--- config.mk ---
export PLATFORM = ihp-sg13g2
export DESIGN_NAME = duty_button_conditioner
export DESIGN_NICKNAME = d
export VERILOG_FILES = /design/src/rtl/duty_button_conditioner.sv
export SDC_FILE = /design/constraint.sdc
export NUM_CORES = 1
export LEC_CHECK = 0
export BUFFER_PORTS_ARGS = -buffer_cell sg13g2_buf_2
export CAP_MARGIN = 5
export CORE_ASPECT_RATIO = 0.8
export CORE_UTILIZATION = 48
export CTS_CLUSTER_SIZE = 7
export DETAILED_ROUTE_END_ITERATION = 16
export PLACE_DENSITY = 0.75
export SLEW_MARGIN = 20
export SYNTH_ARGS = -nofsm -noshare
export SYNTH_HDL_FRONTEND = slang
export SYNTH_SLANG_ARGS = --single-unit
--- constraint.sdc ---
create_clock -name i_clk -period 1 [get_ports i_clk]
set_input_delay 0 -clock i_clk [delete_from_list [all_inputs] [get_ports i_clk]]
set_output_delay 0 -clock i_clk [all_outputs]
set_load 0.1 [all_outputs]
--- src/rtl/duty_button_conditioner.sv ---
// Turns the raw "increase" and "decrease" push-buttons into one-cycle duty strobes for the pwm block.
// Each channel synchronizes, debounces, edge-detects, optionally repeats, and locks out when both buttons are pressed.
module duty_button_conditioner #(
  parameter int DEBOUNCE_CYCLES = 16,
  parameter int REPEAT_EN       = 1,
  parameter int REPEAT_DELAY    = 64,
  parameter int REPEAT_PERIOD   = 32
) (
  input  logic i_clk,
  input  logic i_rst,
  input  logic i_btn_inc,
  input  logic i_btn_dec,
  output logic o_increase_duty,
  output logic o_decrease_duty
);

  localparam int CW   = (DEBOUNCE_CYCLES > 2) ? $clog2(DEBOUNCE_CYCLES) : 1;
  localparam int RMAX = (REPEAT_DELAY > REPEAT_PERIOD) ? REPEAT_DELAY : REPEAT_PERIOD;
  localparam int RW   = $clog2(RMAX + 1);

  localparam logic [CW-1:0] CNT_LAST      = CW'(DEBOUNCE_CYCLES - 1);
  localparam logic [RW-1:0] RC_DELAY_LAST = RW'(REPEAT_DELAY - 1);
  localparam logic [RW-1:0] RC_PERIOD_LAST = RW'(REPEAT_PERIOD - 1);

  localparam logic [1:0] ST_IDLE    = 2'd0;
  localparam logic [1:0] ST_HOLD    = 2'd1;
  localparam logic [1:0] ST_REPEAT  = 2'd2;
  localparam logic [1:0] ST_LOCKOUT = 2'd3;

  // Bit 0 is the increase channel, bit 1 the decrease channel.
  logic [1:0] raw_vec;
  logic [1:0] d_vec;
  logic [1:0] strobe_vec;

  assign raw_vec = {i_btn_dec, i_btn_inc};

  genvar gi;
  generate
    for (gi = 0; gi < 2; gi++) begin : g_chan
      logic          sync1_reg;
      logic          sync2_reg;
      logic          d_reg;
      logic [CW-1:0] cnt_reg;
      logic [1:0]    state_reg;
      logic [1:0]    state_next;
      logic [RW-1:0] rc_reg;
      logic [RW-1:0] rc_next;
      logic          strobe_reg;
      logic          strobe_next;
      logic          other_d;

      assign other_d = (gi == 0) ? d_vec[1] : d_vec[0];

      // A change of level is accepted only after it persists for the full count.
      always_ff @(posedge i_clk) begin
        if (i_rst) begin
          sync1_reg <= 1'b0;
          sync2_reg <= 1'b0;
          d_reg     <= 1'b0;
          cnt_reg   <= '0;
        end else begin
          sync1_reg <= raw_vec[gi];
          sync2_reg <= sync1_reg;
          if (sync2_reg == d_reg) begin
            cnt_reg <= '0;
          end else if (cnt_reg == CNT_LAST) begin
            d_reg   <= sync2_reg;
            cnt_reg <= '0;
          end else begin
            cnt_reg <= cnt_reg + 1'b1;
          end
        end
      end

      // Own release wins over lockout; lockout is left only after release so a new press is needed.
      always_comb begin
        state_next  = state_reg;
        rc_next     = rc_reg;
        strobe_next = 1'b0;
        case (state_reg)
          ST_IDLE: begin
            if (d_reg) begin
              if (other_d) begin
                state_next = ST_LOCKOUT;
              end else begin
                strobe_next = 1'b1;
                rc_next     = '0;
                state_next  = ST_HOLD;
              end
            end
          end
          ST_HOLD: begin
            if (!d_reg) begin
              state_next = ST_IDLE;
              rc_next    = '0;
            end else if (other_d) begin
              state_next = ST_LOCKOUT;
              rc_next    = '0;
            end else if ((REPEAT_EN != 0) && (rc_reg == RC_DELAY_LAST)) begin
              strobe_next = 1'b1;
              rc_next     = '0;
              state_next  = ST_REPEAT;
            end else begin
              rc_next = rc_reg + 1'b1;
            end
          end
          ST_REPEAT: begin
            if (!d_reg) begin
              state_next = ST_IDLE;
              rc_next    = '0;
            end else if (other_d) begin
              state_next = ST_LOCKOUT;
              rc_next    = '0;
            end else if (rc_reg == RC_PERIOD_LAST) begin
              strobe_next = 1'b1;
              rc_next     = '0;
            end else begin
              rc_next = rc_reg + 1'b1;
            end
          end
          ST_LOCKOUT: begin
            if (!d_reg) begin
              state_next = ST_IDLE;
            end
          end
          default: begin
            state_next = ST_IDLE;
            rc_next    = '0;
          end
        endcase
      end

      always_ff @(posedge i_clk) begin
        if (i_rst) begin
          state_reg  <= ST_IDLE;
          rc_reg     <= '0;
          strobe_reg <= 1'b0;
        end else begin
          state_reg  <= state_next;
          rc_reg     <= rc_next;
          strobe_reg <= strobe_next;
        end
      end

      assign d_vec[gi]      = d_reg;
      assign strobe_vec[gi] = strobe_reg;
    end
  endgenerate

  // Lockout guarantees a strobe only fires while the other channel is released, so the two never overlap.
  assign o_increase_duty = strobe_vec[0];
  assign o_decrease_duty = strobe_vec[1];

endmodule

-- Yosys cells after proc, flatten, opt, wreduce, memory -nomap -nowiden
Index checks and enable logic that the tools add are counted.
- reduce and logical (&&, ||, !) cells: 12
- eq/ne operators: 24
- add/subtract/negate cells: 4
- muxes and demuxes: 54
- bitwise operators: 2
- operator list (cell ; number):
    two-way mux 7 bit ; 16
    case mux 7 bit (3 select lines) ; 2
    two-way mux 2 bit ; 16
    two-way mux 1 bit ; 16
    case mux 2 bit (4 select lines) ; 2
    adder 7 x 1 -> 7 bit (second input constant) ; 2
    equality test 7 x 5 -> 1 bit (second input constant) ; 2
    equality test 7 x 6 -> 1 bit (second input constant) ; 2
    != test 2 bit (second input constant) ; 6
    adder 4 x 1 -> 4 bit (second input constant) ; 2
    equality test 2 bit (second input constant) ; 4
    equality test 4 bit (second input constant) ; 2
    != test 4 bit (second input constant) ; 2
    AND reduction 4 bit ; 2
    != test 3 bit (second input constant) ; 2
    case mux 1 bit (3 select lines) ; 2
    AND reduction 3 bit ; 2
    nonzero test 3 bit ; 2
    OR reduction 3 bit ; 2
    equality test 2 x 1 -> 1 bit (second input constant) ; 2
    zero test 2 bit ; 2
    AND reduction 2 bit ; 2
    equality test 1 bit ; 2
    inverter 1 bit ; 2
- output and inout bits: 2
- flip-flop bits (word level): 34

-- Logic depth before layout (Yosys ltp)
Gate-level depths: netlist of run 1.
- depth in word-level cells: 5
- mapped depth: 5
- depth with buffers taken out: 4

-- Least setup slack after synthesis of run 1
OpenSTA, ideal clock, no wires.
- path type: register -> register
- start: reg g_chan[1].state_reg[0]
- end: reg g_chan[1].rc_reg[5]
- clock period less this slack: 944 ps
- setup time: 123 ps
- data arrival time: 821 ps
- path buffers: 1
- setup slack: 56 ps
- cell stages (with the launch flop): 6
- path through: dfrbpq_1 or2_1 buf_4 o21ai_1 a22oi_1 a21oi_1
- longest elaborated chain between the ends: 3
- RTL lines (element ; line ; RTL):
    from (decl) ; 44 ; logic [1:0] state_reg;
    from (signal assigned) ; 139 ; state_reg <= state_next;
    equality test 2 bit, or another cell as far along ; 80 ; case (state_reg)
    nonzero test 3 bit (no source line) or != test 2 bit (tied branches) ; n/a ;
    AND reduction 3 bit (no source line) ; n/a ;
    to (signal assigned) ; 140 ; rc_reg <= rc_next;
    to (decl) ; 46 ; logic [RW-1:0] rc_reg;
Parallel ways exist; a longest one is shown, timed or not.
A chain may end at the register's enable or synchronous reset.

-- Worst setup path in the final report of run 1
- start: reg g_chan[1].rc_reg[3]
- end: reg g_chan[1].rc_reg[5]
- longest elaborated chain between the ends: 5
- RTL lines (element ; line):
    adder 7 x 1 -> 7 bit, or another cell as far along ; 104, 118
    two-way mux 7 bit, on equally long branches ; 114, 99
    two-way mux 7 bit, on equally long branches ; 111, 96
    two-way mux 7 bit, on equally long branches ; 108, 93
    case mux 7 bit (3 select lines) * ; 80
Every way passes the cells marked *; elsewhere a longest branch is shown, timed or not.

==> results.txt, run 1 <==
The multiplexer share of the synthesized area is 0.0110, and the post-synth design cell area is 3310 sq um. The count of buffers added on input and output ports is 5. The cell depth of the worst min-delay path was 1. The run gives 0 as the post-route antenna net violation count.

From bottom edge to top edge, the die measures 109 microns. The synthesized design contains 34 register bits. For this design the ratio of total power to cell area is 666 nW/um^2. For the finished layout, the period the worst path requires is 977 ps. The flow ran to the end, and the final reports show no timing, DRC or antenna violations. The wire length reported by the detailed router came out at 4600 microns. The tree built by TritonCTS fans out to 34 sinks. The horizontal die dimension came out at 128 microns.

The later-pin clock latency in the skew report came out at 220 ps. The leakage dissipation came out at 0.188 uW. Setup violations remaining at the end of the flow were counted as 0. For the placement-stage cell area, the log shows 3630 sq um. For the number of H-tree levels, the log shows 3.

After global routing the overflow that remains totals 0. Layout overhead on the synthesized area: 17.0%. For the total number of vias, the log shows 1,456.

The worst setup path is launched from a flip-flop. TritonCTS built the clock tree. The cell count after synthesis came out at 200. The sequential standard cell area is 1670 sq um, and the number of cells on the worst reg-to-reg path is 4.

The xor/xnor cell area share of the yosys netlist is 0.0483, and the first-pass GRT wire length is 7800 microns. STA puts the critical path data required time at 1100 ps. The synthesized area per cell was 16.5 sq um; the critical-path maximum fanout was 5. The detailed-route vias per instance is 5.39, and the number of flip-flops in the largest register is 14.

The starting density of the core came out at 0.500. For the critical path data arrival time, the log shows 1080 ps. The number of hold violations in the final report was 0. The run gives 19 as the number of core rows. Once layout is done, the placed cells without fillers occupy 3870 sq um. The path class of the tightest hold or removal check is reg -> reg. The share of synthesized area occupied by flip-flops and latches is 0.504, and the clock skew after layout is 3.78 ps. The number of max-fanout violations in the final report is 0, and the simple-gate share of the synthesized area is 0.275.

After filler insertion, the fill cell instance count of the layout stands at 351. The tools report the routability congestion estimate as 0.449. The logs give 3280 microns for the HPWL reported at the end of detailed placement and 0.0497 for the all-layer global routing usage. The slew of the pin with the lowest slew margin is 238 ps, and the multi-input gate area in the final layout is 1470 sq um. For the post-route worst hold slack, the log shows 256 ps. The number of placed I/O pins was 6. VDD sags by at most 3.54 mV. The number of antenna violations at the first check in global routing came out at 0.

Startpoint-to-endpoint class of the critical path: reg -> reg. The main combinational cell family by area after synthesis was simple AND/OR/NAND/NOR gates. The number of antenna diodes in the final layout is 0.

The placeable core region is 6620 sq um. The count of pins over their slew limit came out at 0. Entering global routing, the biggest net connects 9 pins.

The tools report the master cell of the clock root buffer as sg13g2_buf_4. The relative max-transition margin is 0.905. The tools report the number of DRC violations after detailed-routing iteration 0 as 63. Final worst-path cycle share: 0.977.

The max-capacitance violation count is 0, and the buffer depth of the longest clock path is 2. The logs give 4 for the first-pass iteration count of the detailed router and 270 for the final net count. The count of unique library cells instantiated by Yosys was 30. The fmax was 1020 MHz. TritonCTS created 9 clock buffers.

The floorplan step defined a die boundary enclosing 14,000 sq um. After clock tree synthesis, the setup repair step added 0 buffers. The library cell used most frequently in the layout, excluding fill and tap cells, is sg13g2_tiehi.

The number of global-route vias before repair is 1,517. The library cells used most frequently in the layout, excluding fill and tap cells, are 34 x sg13g2_tiehi, 30 x sg13g2_dfrbpq_1, 19 x sg13g2_buf_1. Routed length per instance: 17.0 microns.

Across the placement rows, the number of tap cells is 0. STA classifies the critical path endpoint as a flip-flop. The total number of yosys warnings came out at 1. After detailed routing, the number of remaining DRC violations is 0. The post-synthesis compound-gate area fraction works out to 0.106.

The proportion of layout cells with a drive suffix above 1 was 0.104. After clock tree synthesis, the clock-pin slew on the worst setup and hold paths is 40 ps.
[synth_stat cells]
cell type	instances	area [sq um]
sg13g2_and4_1	2	29.0
sg13g2_dfrbpq_1	34	1670
sg13g2_buf_1	3	21.8
sg13g2_and4_2	1	16.3
sg13g2_nor2b_1	10	90.7
sg13g2_or2_1	2	18.1
sg13g2_a21o_1	2	25.4
sg13g2_xor2_1	6	87.1
sg13g2_tiehi	1	7.26
sg13g2_and3_1	6	76.2
sg13g2_xnor2_1	5	72.6
sg13g2_nor2_1	17	123
sg13g2_mux2_1	2	36.3
sg13g2_nor2_2	1	10.9
sg13g2_buf_8	3	70.8
sg13g2_nand4_1	5	54.4
sg13g2_or4_2	1	16.3
sg13g2_buf_4	2	29.0
sg13g2_a21oi_1	17	154
sg13g2_nand3_1	9	81.6
sg13g2_a221oi_1	2	29.0
sg13g2_inv_1	10	54.4
sg13g2_nand3b_1	2	25.4
sg13g2_nor2b_2	2	25.4
sg13g2_nor4_1	3	32.7
sg13g2_nor3_1	12	109
sg13g2_nand2b_1	11	99.8
sg13g2_nand2_1	14	102
sg13g2_o21ai_1	11	99.8
sg13g2_a22oi_1	4	43.4
[layer usage]
metal | share of wire | vias to the layer above | routed length [microns] | global-route usage
Metal4 | 0.023 | 0 | 104 | 0
Metal2 | 0.55 | 609 | 2540 | 0.114
Metal3 | 0.43 | 27 | 1960 | 0.0866
Metal1 | - | 820 | - | -
Metal5 | 0 | - | 0 | 0
[final cells by class]
class	count	area share
clock buffers	9	0.0338
clock inverters	6	0.00844
inverters	10	0.0141
multi-input cells	147	0.381
flip-flops and latches	34	0.432
tie cells	34	0.0638
repair buffers	30	0.0670
[worst paths after layout]
| path | startpoint | to | slack [ps] |
|---|---|---|---|
| hold / removal | g_chan[1].sync1_reg$_SDFF_PP0_ | g_chan[1].sync2_reg$_SDFF_PP0_ | 260 |
| hold reg to reg | g_chan[1].sync1_reg$_SDFF_PP0_ | g_chan[1].sync2_reg$_SDFF_PP0_ | 260 |
| setup / recovery | g_chan[1].rc_reg[3]$_SDFFE_PP0P_ | g_chan[1].rc_reg[5]$_SDFFE_PP0P_ | 20 |
| setup reg to reg | g_chan[1].rc_reg[3]$_SDFFE_PP0P_ | g_chan[1].rc_reg[5]$_SDFFE_PP0P_ | 20 |
[report_power, final]
part           internal [uW]  switching [uW]
combinational           23.5            28.6
sequential              1850            3.56
clock                    347             328
total                   2220             360
[repair_timing]
| action | in CTS | in global routing |
|---|---|---|
| hold endpoints to repair | 4 | 0 |
| setup endpoints to repair | 0 | 11 |
| gates resized for setup | 0 | 8 |
| hold buffers | 3 | 0 |
[per-stage QoR]
step | instances | TNS (ps) | setup WS, ps | power (uW) | util
3_5_place_dp | 252 | 0 | 35.2 | 1910 | 0.549
4_1_cts | 270 | 0 | 13.4 | 2610 | 0.581
3_3_place_gp | 252 | 0 | 69.6 | 1910 | 0.549
2_1_floorplan | 233 | 0 | 56.0 | 1910 | -
6_report | 270 | 0 | 22.7 | 2580 | 0.585
5_1_grt | 270 | -0.0309 | -0.0309 | 2680 | 0.585
[critical path, stage by stage (launching register included)]
cell             delay, ps
sg13g2_dfrbpq_1        210
sg13g2_and4_2          240
sg13g2_nand2_2          80
sg13g2_or4_2           250
sg13g2_a21oi_1          80
[logic make-up (layout without fill, tap and decap cells)]
kind of cell | count (synthesis) | after routing
flops | 34 | 34
other cells | 1 | 34
mux | 2 | 2
compound gates | 36 | 36
xor+xnor | 11 | 11
buf+inv | 18 | 55
simple gates | 98 | 98
(Power assumes the default switching activity.)
==> run 2, diff against run 1 <==
--- a/config.mk
+++ b/config.mk
@@ -11,6 +11,7 @@
 export CORE_UTILIZATION = 48
 export CTS_CLUSTER_SIZE = 7
 export DETAILED_ROUTE_END_ITERATION = 16
+export GPL_TIMING_DRIVEN = 0
 export PLACE_DENSITY = 0.75
 export SLEW_MARGIN = 20
 export SYNTH_ARGS = -nofsm -noshare
==> run 2 against run 1 <==
Against the previous run: clock power shrank 0.6%; via count rose by 7.6%; count of clock-buffer cells in the layout unchanged; sequential cell count did not move; global-route usage up 0.18 points; final cell count up 5.6%; sequential power about the same; highest routed layer unchanged; setup slack got worse by 15 ps; utilization increased by 4.2 points.
==> results.txt, run 2 (same netlist as run 1, synthesis figures left out) <==
The flow ran to the end, and the final reports show no timing, DRC or antenna violations. The final critical path time including I/O delays and setup is 993 ps (was 977 ps). The cell depth of the worst min-delay path was 4 (was 1); the fmax was 1010 MHz (was 1020 MHz). The number of flip-flops in the largest register is 14 (unchanged). The die outline height is 109 microns (unchanged), and the placeable core region is 6620 sq um (unchanged). The leakage dissipation is 0.174 uW (was 0.188 uW), and the fill cell total of the finished layout is 337 (was 351).

The routed length per instance works out to 18.3 microns (was 17.0 microns). For the number of global-route vias before repair, the log shows 1,471 (was 1,517). Number of max-fanout violations in the final report: 0 (unchanged). The tools report the launching element type of the critical path as a flip-flop (unchanged).

The port buffer count is 4 (was 5). For the number of placed instances, taps included, the log shows 243 (was 252). The worst flop-to-flop path startpoint was g_chan[0].other_d$_SDFFE_PP0P_ (was g_chan[1].rc_reg[3]$_SDFFE_PP0P_).

The run gives 0 ps (unchanged) as the post-route setup TNS. The cell occurring most often along the worst timing path is sg13g2_buf_8. The tools report the HPWL reported at the end of detailed placement as 3350 microns (was 3280 microns). TritonCTS built the clock tree.

The run gives 0.0514 (was 0.0497) as the all-layer global routing usage. The most common cell after layout, fill and taps aside is sg13g2_tiehi (unchanged). For the post-route worst hold slack, the log shows 64.0 ps (was 256 ps). Category of cells accounting for the largest share of critical-path delay: simple AND/OR/NAND/NOR gates (unchanged). The number of core rows is 19 (unchanged), and the slew of the pin with the lowest slew margin is 222 ps (was 238 ps). For the maximum number of pins on one net before global-route repair, the log shows 9 (unchanged). For the internal reg-to-reg setup slack, the log shows 7 ps (was 20 ps). The number of buffer and inverter stages on the critical path is 2 (was 0), and the first-pass GRT wire length is 8150 microns (was 7800 microns). For the count of non-filler cells in the finished layout, the log shows 285 (was 270). Standard cell with the maximum stage delay on the critical path: sg13g2_dfrbpq_1 (was sg13g2_or4_2). For the number of remaining DRC errors, the log shows 0 (unchanged). The total number of vias came out at 1,567 (was 1,456).

For the later-pin clock latency in the skew report, the log shows 220 ps (about the same). The final net count was 285 (was 270); the largest voltage drop on the vdd net was 10.9 mV (was 3.54 mV). The horizontal die dimension came out at 128 microns (unchanged). Class of the tightest hold or removal check: in -> reg (was reg -> reg).

Detailed-route vias per instance: 5.50 (was 5.39). Start point of the worst hold path: i_rst (was g_chan[1].sync1_reg$_SDFF_PP0_). The logs give 0 (unchanged) for the number of setup violations in the final report and 9.44 ps (was 3.78 ps) for the clock skew after layout. Share of the core filled with cells: 0.627 (was 0.585).

The total power divided by cell area is 621 nW/um^2 (was 666 nW/um^2). The critical-path maximum fanout was 8 (was 5); the max-capacitance violation count was 0 (unchanged). The tools report the number of antenna violations at the first check in global routing as 0 (unchanged).

Startpoint-to-endpoint class of the critical path: reg -> reg (unchanged). Worst min-delay path endpoint: g_chan[1].rc_reg[6]$_SDFFE_PP0P_ (was g_chan[1].sync2_reg$_SDFF_PP0_). The layout overhead on the synthesized area was 25.5% (was 17.0%). The final worst-path cycle share came out at 0.993 (was 0.977). The run gives 4 (unchanged) as the first-pass iteration count of the detailed router. Leading cell types in the layout, fill and taps excluded: 34 x sg13g2_tiehi, 28 x sg13g2_dfrbpq_1, 23 x sg13g2_buf_1 (was 34 x sg13g2_tiehi, 30 x sg13g2_dfrbpq_1, 19 x sg13g2_buf_1).

The number of placed I/O pins was 6 (unchanged); the number of DRC violations after detailed-routing iteration 0 was 66 (was 63). The number of hold violations in the final report is 0 (unchanged). The maximum cell stage delay along the critical path is 190 ps (was 250 ps), and the proportion of layout cells with a drive suffix above 1 is 0.165 (was 0.104).

The buffer depth of the longest clock path came out at 2 (unchanged). The critical path data arrival time was 1090 ps (was 1080 ps); the overall die area was 14,000 sq um (unchanged). The master cell of the clock root buffer is sg13g2_buf_4 (unchanged). The final global-route overflow total is 0 (unchanged).

The wire length reported by the detailed router was 5210 microns (was 4600 microns). The logs give 1100 ps (about the same) for the required time at the endpoint of the critical path and 0 (unchanged) for the diode insertion count for antenna repair. The clock transition at the registers of the reported paths is 50 ps (was 40 ps), and the number of buffers added by the clock tree synthesis step is 9 (unchanged). The tools report the starting density of the core as 0.500 (unchanged). The tools report the relative max-transition margin as 0.911 (was 0.905). The tools report the category of the worst setup path capture point as a flip-flop (unchanged). The logs give 0.449 (about the same) for the routability congestion estimate and 0 (unchanged) for the number of tap cells added at floorplan. Number of H-tree levels: 3 (unchanged).

The tools report the reg-to-reg endpoint as g_chan[0].rc_reg[6]$_SDFFE_PP0P_ (was g_chan[1].rc_reg[5]$_SDFFE_PP0P_). The number of clock sinks came out at 34 (unchanged). The total power of the final layout was 2580 uW (about the same); the number of cells on the worst reg-to-reg path was 6 (was 4). The run gives 0 (unchanged) as the post-route antenna net violation count. Worst path cell trace: buf_8 > buf_8 > nand2b_2 > nor4_1 > a221oi_1 > a21oi_1 (was and4_2 > nand2_2 > or4_2 > a21oi_1). The count of pins over their slew limit is 0 (unchanged).
## run 2: cell count changes in the layout (fill, tap and decap cells not counted), sizes merged
cell | before | now
buf | 36 | 51
## run 2: power by group
part	switching [uW]	internal [uW]
registers	3.29	1850
logic	30.7	25.9
clock network	323	347
## run 2: stage by stage
stage	area (sq um)	worst slack [ps]
floorplan	3550	56.0
global placement	3580	-133
detailed placement	3630	-177
CTS	3950	1.97
global route	4150	-72.9
finish	4150	7.27
## run 2: per-layer routing
| layer | share of wire | wire (microns) | vias to the layer above | GRT usage |
|---|---|---|---|---|
| Metal4 | 0.064 | 336 | 0 | 0 |
| Metal5 | 0 | 0 | - | 0 |
| Metal2 | 0.53 | 2760 | 651 | 0.124 |
| Metal1 | - | - | 856 | - |
| Metal3 | 0.41 | 2110 | 60 | 0.0851 |
## run 2: how the worst max path moves through the flow
stage | cells after the start | to | start | slack, ps
6_report | 6 | g_chan[0].rc_reg[6]$_SDFFE_PP0P_ | g_chan[0].other_d$_SDFFE_PP0P_ | 7
3_5_place_dp | 6 | g_chan[0].rc_reg[2]$_SDFFE_PP0P_ | g_chan[0].d_reg$_SDFFE_PP0P_ | -180
3_3_place_gp | 5 | g_chan[1].rc_reg[5]$_SDFFE_PP0P_ | g_chan[1].state_reg[1]$_SDFFE_PP0P_ | -130
4_1_cts | 4 | g_chan[0].state_reg[1]$_SDFFE_PP0P_ | g_chan[0].rc_reg[0]$_SDFFE_PP0P_ | 2
5_1_grt | 6 | g_chan[0].rc_reg[6]$_SDFFE_PP0P_ | g_chan[0].other_d$_SDFFE_PP0P_ | -70
2_1_floorplan | 5 | g_chan[1].rc_reg[5]$_SDFFE_PP0P_ | g_chan[1].state_reg[0]$_SDFFE_PP0P_ | 60
## run 2: tightest hold or removal path: stages
cell            delay, ps
sg13g2_buf_1           90
sg13g2_nor2_1          60
sg13g2_nand4_1         50
sg13g2_nand2_1         50
## run 2: layout make-up
cell class / instances / area (sq um) / area share
Sequential cell: 34 / 1680 / 0.404
Multi-Input combinational cell: 147 / 1500 / 0.362
Timing Repair Buffer: 40 / 432 / 0.104
Tie cell: 34 / 247 / 0.0594
Clock buffer: 9 / 131 / 0.0315
Buffer: 5 / 76.2 / 0.0184
Inverter: 10 / 54.4 / 0.0131
Clock inverter: 6 / 32.7 / 0.00787
## run 2: what timing repair did
action | 4_1_cts | 5_1_grt
endpoints found under the setup margin | 15 | 16
hold buffers | 3 | 0
setup buffers | 8 | 19
endpoints found under the hold margin | 4 | 0
gates resized for setup | 13 | 13
gates cloned | 0 | 0
pin swaps | 6 | 10
==> run 3, diff against run 2 <==
--- a/config.mk
+++ b/config.mk
@@ -12,7 +12,7 @@
 export CTS_CLUSTER_SIZE = 7
 export DETAILED_ROUTE_END_ITERATION = 16
 export GPL_TIMING_DRIVEN = 0
-export PLACE_DENSITY = 0.75
+export PLACE_DENSITY = 0.72
 export SLEW_MARGIN = 20
 export SYNTH_ARGS = -nofsm -noshare
 export SYNTH_HDL_FRONTEND = slang
==> constraint.sdc (replaced) <==
create_clock -name i_clk -period 1.2 [get_ports i_clk]
set_input_delay 0 -clock i_clk [delete_from_list [all_inputs] [get_ports i_clk]]
set_output_delay 0 -clock i_clk [all_outputs]
set_load 0.1 [all_outputs]
==> run 3 against run 2 <==
Against the previous run: final cell count is 7.4% lower; sequential share of layout area is 2.7 points higher; highest routed layer unchanged; hold slack worse by 14 ps.
==> results.txt, run 3 (same netlist as run 1, synthesis figures left out) <==
The reg-to-reg endpoint is g_chan[0].rc_reg[1]$_SDFFE_PP0P_ (was g_chan[0].rc_reg[6]$_SDFFE_PP0P_). The logs give 3 (unchanged) for the number of H-tree levels and 2 (unchanged) for the buffer depth of the longest clock path. The detailed-route vias per instance came out at 5.56 (was 5.50).

Number of global-route vias before repair: 1,407 (was 1,471). The endpoint of the worst setup timing path was g_chan[0].rc_reg[1]$_SDFFE_PP0P_ (was g_chan[0].rc_reg[6]$_SDFFE_PP0P_). The critical path data arrival time is 1210 ps (was 1090 ps), and the max-capacitance violation count is 0 (unchanged).

For the number of placed I/O pins, the log shows 6 (unchanged). The fill cell total of the finished layout came out at 376 (was 337). The number of buffers added by the clock tree synthesis step was 9 (unchanged); the required time at the endpoint of the critical path was 1300 ps (was 1100 ps). The layout overhead on the synthesized area is 17.0% (was 25.5%). For the clock skew after layout, the log shows 8.43 ps (was 9.44 ps). The final global-route overflow total is 0 (unchanged), and the number of remaining DRC errors is 0 (unchanged). Number of core rows: 19 (unchanged).

The number of clock sinks is 34 (unchanged). The number of tap cells added at floorplan is 0 (unchanged), and the number of cells on the worst reg-to-reg path is 7 (was 6). For the placement-stage cell area, the log shows 3630 sq um (unchanged).

The tools report the master cell of the clock root buffer as sg13g2_buf_4 (unchanged). The run gives 7990 microns (was 8150 microns) as the first-pass GRT wire length. The launching element type of the critical path was a flip-flop (unchanged). The logs give 898 MHz (was 1010 MHz) for the fmax and 9 (unchanged) for the maximum number of pins on one net before global-route repair.

The Metal4 track utilization from global routing was 0 (unchanged); the total power of the final layout was 2160 uW (was 2580 uW). Multi-input gate area in the final layout: 1460 sq um (was 1500 sq um). Number of flip-flops in the largest register: 14 (unchanged). The proportion of layout cells with a drive suffix above 1 was 0.0985 (was 0.165).

The first-pass iteration count of the detailed router came out at 4 (unchanged). Most congested layer reported by global routing: Metal2 (unchanged). Share of the core filled with cells: 0.585 (was 0.627). The final critical path time including I/O delays and setup was 1110 ps (was 993 ps).

Startpoint-to-endpoint class of the critical path: reg -> reg (unchanged). For the post-route worst hold slack, the log shows 49.7 ps (was 64.0 ps). The number of setup violations in the final report was 0 (unchanged). The tools report the number of DRC violations after detailed-routing iteration 0 as 52 (was 66). The run finished with clean final reports. The tools report the all-layer global routing usage as 0.0515 (was 0.0514). Class of the tightest hold or removal check: in -> reg (unchanged). The run gives 0.184 uW (was 0.174 uW) as the leakage dissipation. The count of pins over their slew limit was 0 (unchanged). The final worst-path cycle share was 0.928 (was 0.993); the sequential standard cell area was 1670 sq um (was 1680 sq um). The diode insertion count for antenna repair is 0 (unchanged), and the routability congestion estimate is 0.448 (was 0.449). The HPWL reported at the end of detailed placement is 3410 microns (was 3350 microns). The tools report the final instance area as 3870 sq um (was 4150 sq um).

The port buffer count is 4 (unchanged), and the final net count is 264 (was 285). TritonCTS built the clock tree. Leading cell types in the layout, fill and taps excluded: 34 x sg13g2_dfrbpq_1, 34 x sg13g2_tiehi, 17 x sg13g2_nor2_1, 17 x sg13g2_a21oi_1, 16 x sg13g2_inv_1 (was 34 x sg13g2_tiehi, 28 x sg13g2_dfrbpq_1, 23 x sg13g2_buf_1). The run gives 0.915 (was 0.911) as the relative max-transition margin. The routed length per instance works out to 17.9 microns (was 18.3 microns).

The run gives 6620 sq um (unchanged) as the placeable core region. The critical-path maximum fanout is 8 (unchanged). The number of antenna violations at the first check in global routing is 0 (unchanged), and the cell depth of the worst min-delay path is 4 (unchanged). For the global-route track usage on Metal2, the log shows 0.128 (was 0.124).

Largest voltage drop on the vdd net: 4.32 mV (was 10.9 mV). The horizontal die dimension came out at 128 microns (unchanged). The total number of vias is 1,468 (was 1,567), and the slew of the pin with the lowest slew margin is 213 ps (was 222 ps). Start point of the critical path: g_chan[0].d_reg$_SDFFE_PP0P_ (was g_chan[0].other_d$_SDFFE_PP0P_). The total power divided by cell area is 558 nW/um^2 (was 621 nW/um^2). The tools report the category of the worst setup path capture point as a flip-flop (unchanged).

The wire length reported by the detailed router was 4720 microns (was 5210 microns). Count of non-filler cells in the finished layout: 264 (was 285). Number of placed instances, taps included: 243 (unchanged). The logs give 0 (unchanged) for the number of hold violations in the final report and 0.0827 (was 0.0851) for the fraction of Metal3 tracks used by global routing.

The clock transition at the registers of the reported paths was 50 ps (about the same); the starting density of the core was 0.500 (unchanged). The run gives 14,000 sq um (unchanged) as the overall die area. The tools report the worst flop-to-flop path startpoint as g_chan[0].d_reg$_SDFFE_PP0P_ (was g_chan[0].other_d$_SDFFE_PP0P_). The later-pin clock latency in the skew report is 230 ps (was 220 ps), and the die outline height is 109 microns (unchanged).

The number of max-fanout violations in the final report is 0 (unchanged), and the internal reg-to-reg setup slack is 90 ps (was 7 ps). The post-route antenna net violation count was 0 (unchanged).
-- run 3: where the power goes --
part / internal, uW / switching, uW
registers: 1540 / 2.82
clock network: 290 / 283
logic: 21.5 / 25.3
-- run 3: stage by stage --
| step | setup TNS (ps) | setup WS (ps) |
|---|---|---|
| 2_1_floorplan | 0 | 256 |
| 4_1_cts | 0 | 18.0 |
| 6_report | 0 | 87.0 |
| 5_1_grt | -1.21 | -1.21 |
| 3_3_place_gp | 0 | 65.8 |
| 3_5_place_dp | 0 | 40.0 |
-- run 3: layout make-up --
class                           count  share of cell area
Buffer                              8              0.0314
Inverter                           10              0.0141
Timing Repair Buffer               16              0.0398
Multi-Input combinational cell    147               0.378
Sequential cell                    34               0.430
Tie cell                           34              0.0638
Clock buffer                        9              0.0338
Clock inverter                      6             0.00844
-- run 3: timing repair --
action | 4_1_cts | 5_1_grt
hold buffers | 3 | 0
endpoints found under the setup margin | 0 | 12
gates resized for setup | 0 | 1
hold endpoints to repair | 4 | 0
setup buffers | 0 | 3
-- run 3: routing by layer --
metal / routed length, microns / share of wire / up-vias
Metal1: - / - / 809
Metal2: 2480 / 0.53 / 613
Metal3: 2050 / 0.44 / 46
Metal4: 185 / 0.039 / 0
Metal5: 0 / 0 / -
-- run 3: how the worst min path moves through the flow --
stage	start	to
global route	i_rst	g_chan[1].rc_reg[6]$_SDFFE_PP0P_
global placement	i_rst	g_chan[1].rc_reg[5]$_SDFFE_PP0P_
CTS	i_rst	g_chan[1].rc_reg[6]$_SDFFE_PP0P_
finish	i_rst	g_chan[1].rc_reg[6]$_SDFFE_PP0P_
detailed placement	i_rst	g_chan[0].rc_reg[1]$_SDFFE_PP0P_
floorplan	i_btn_inc	g_chan[0].sync1_reg$_SDFF_PP0_
-- run 3: worst max-delay path, cell delays in order (launching register included) --
cell             delay (ps)
sg13g2_dfrbpq_1         190
sg13g2_buf_8             70
sg13g2_buf_1            160
sg13g2_nor2b_2          200
sg13g2_o21ai_1           80
sg13g2_buf_2            110
sg13g2_o21ai_1          100
sg13g2_a21oi_1           80
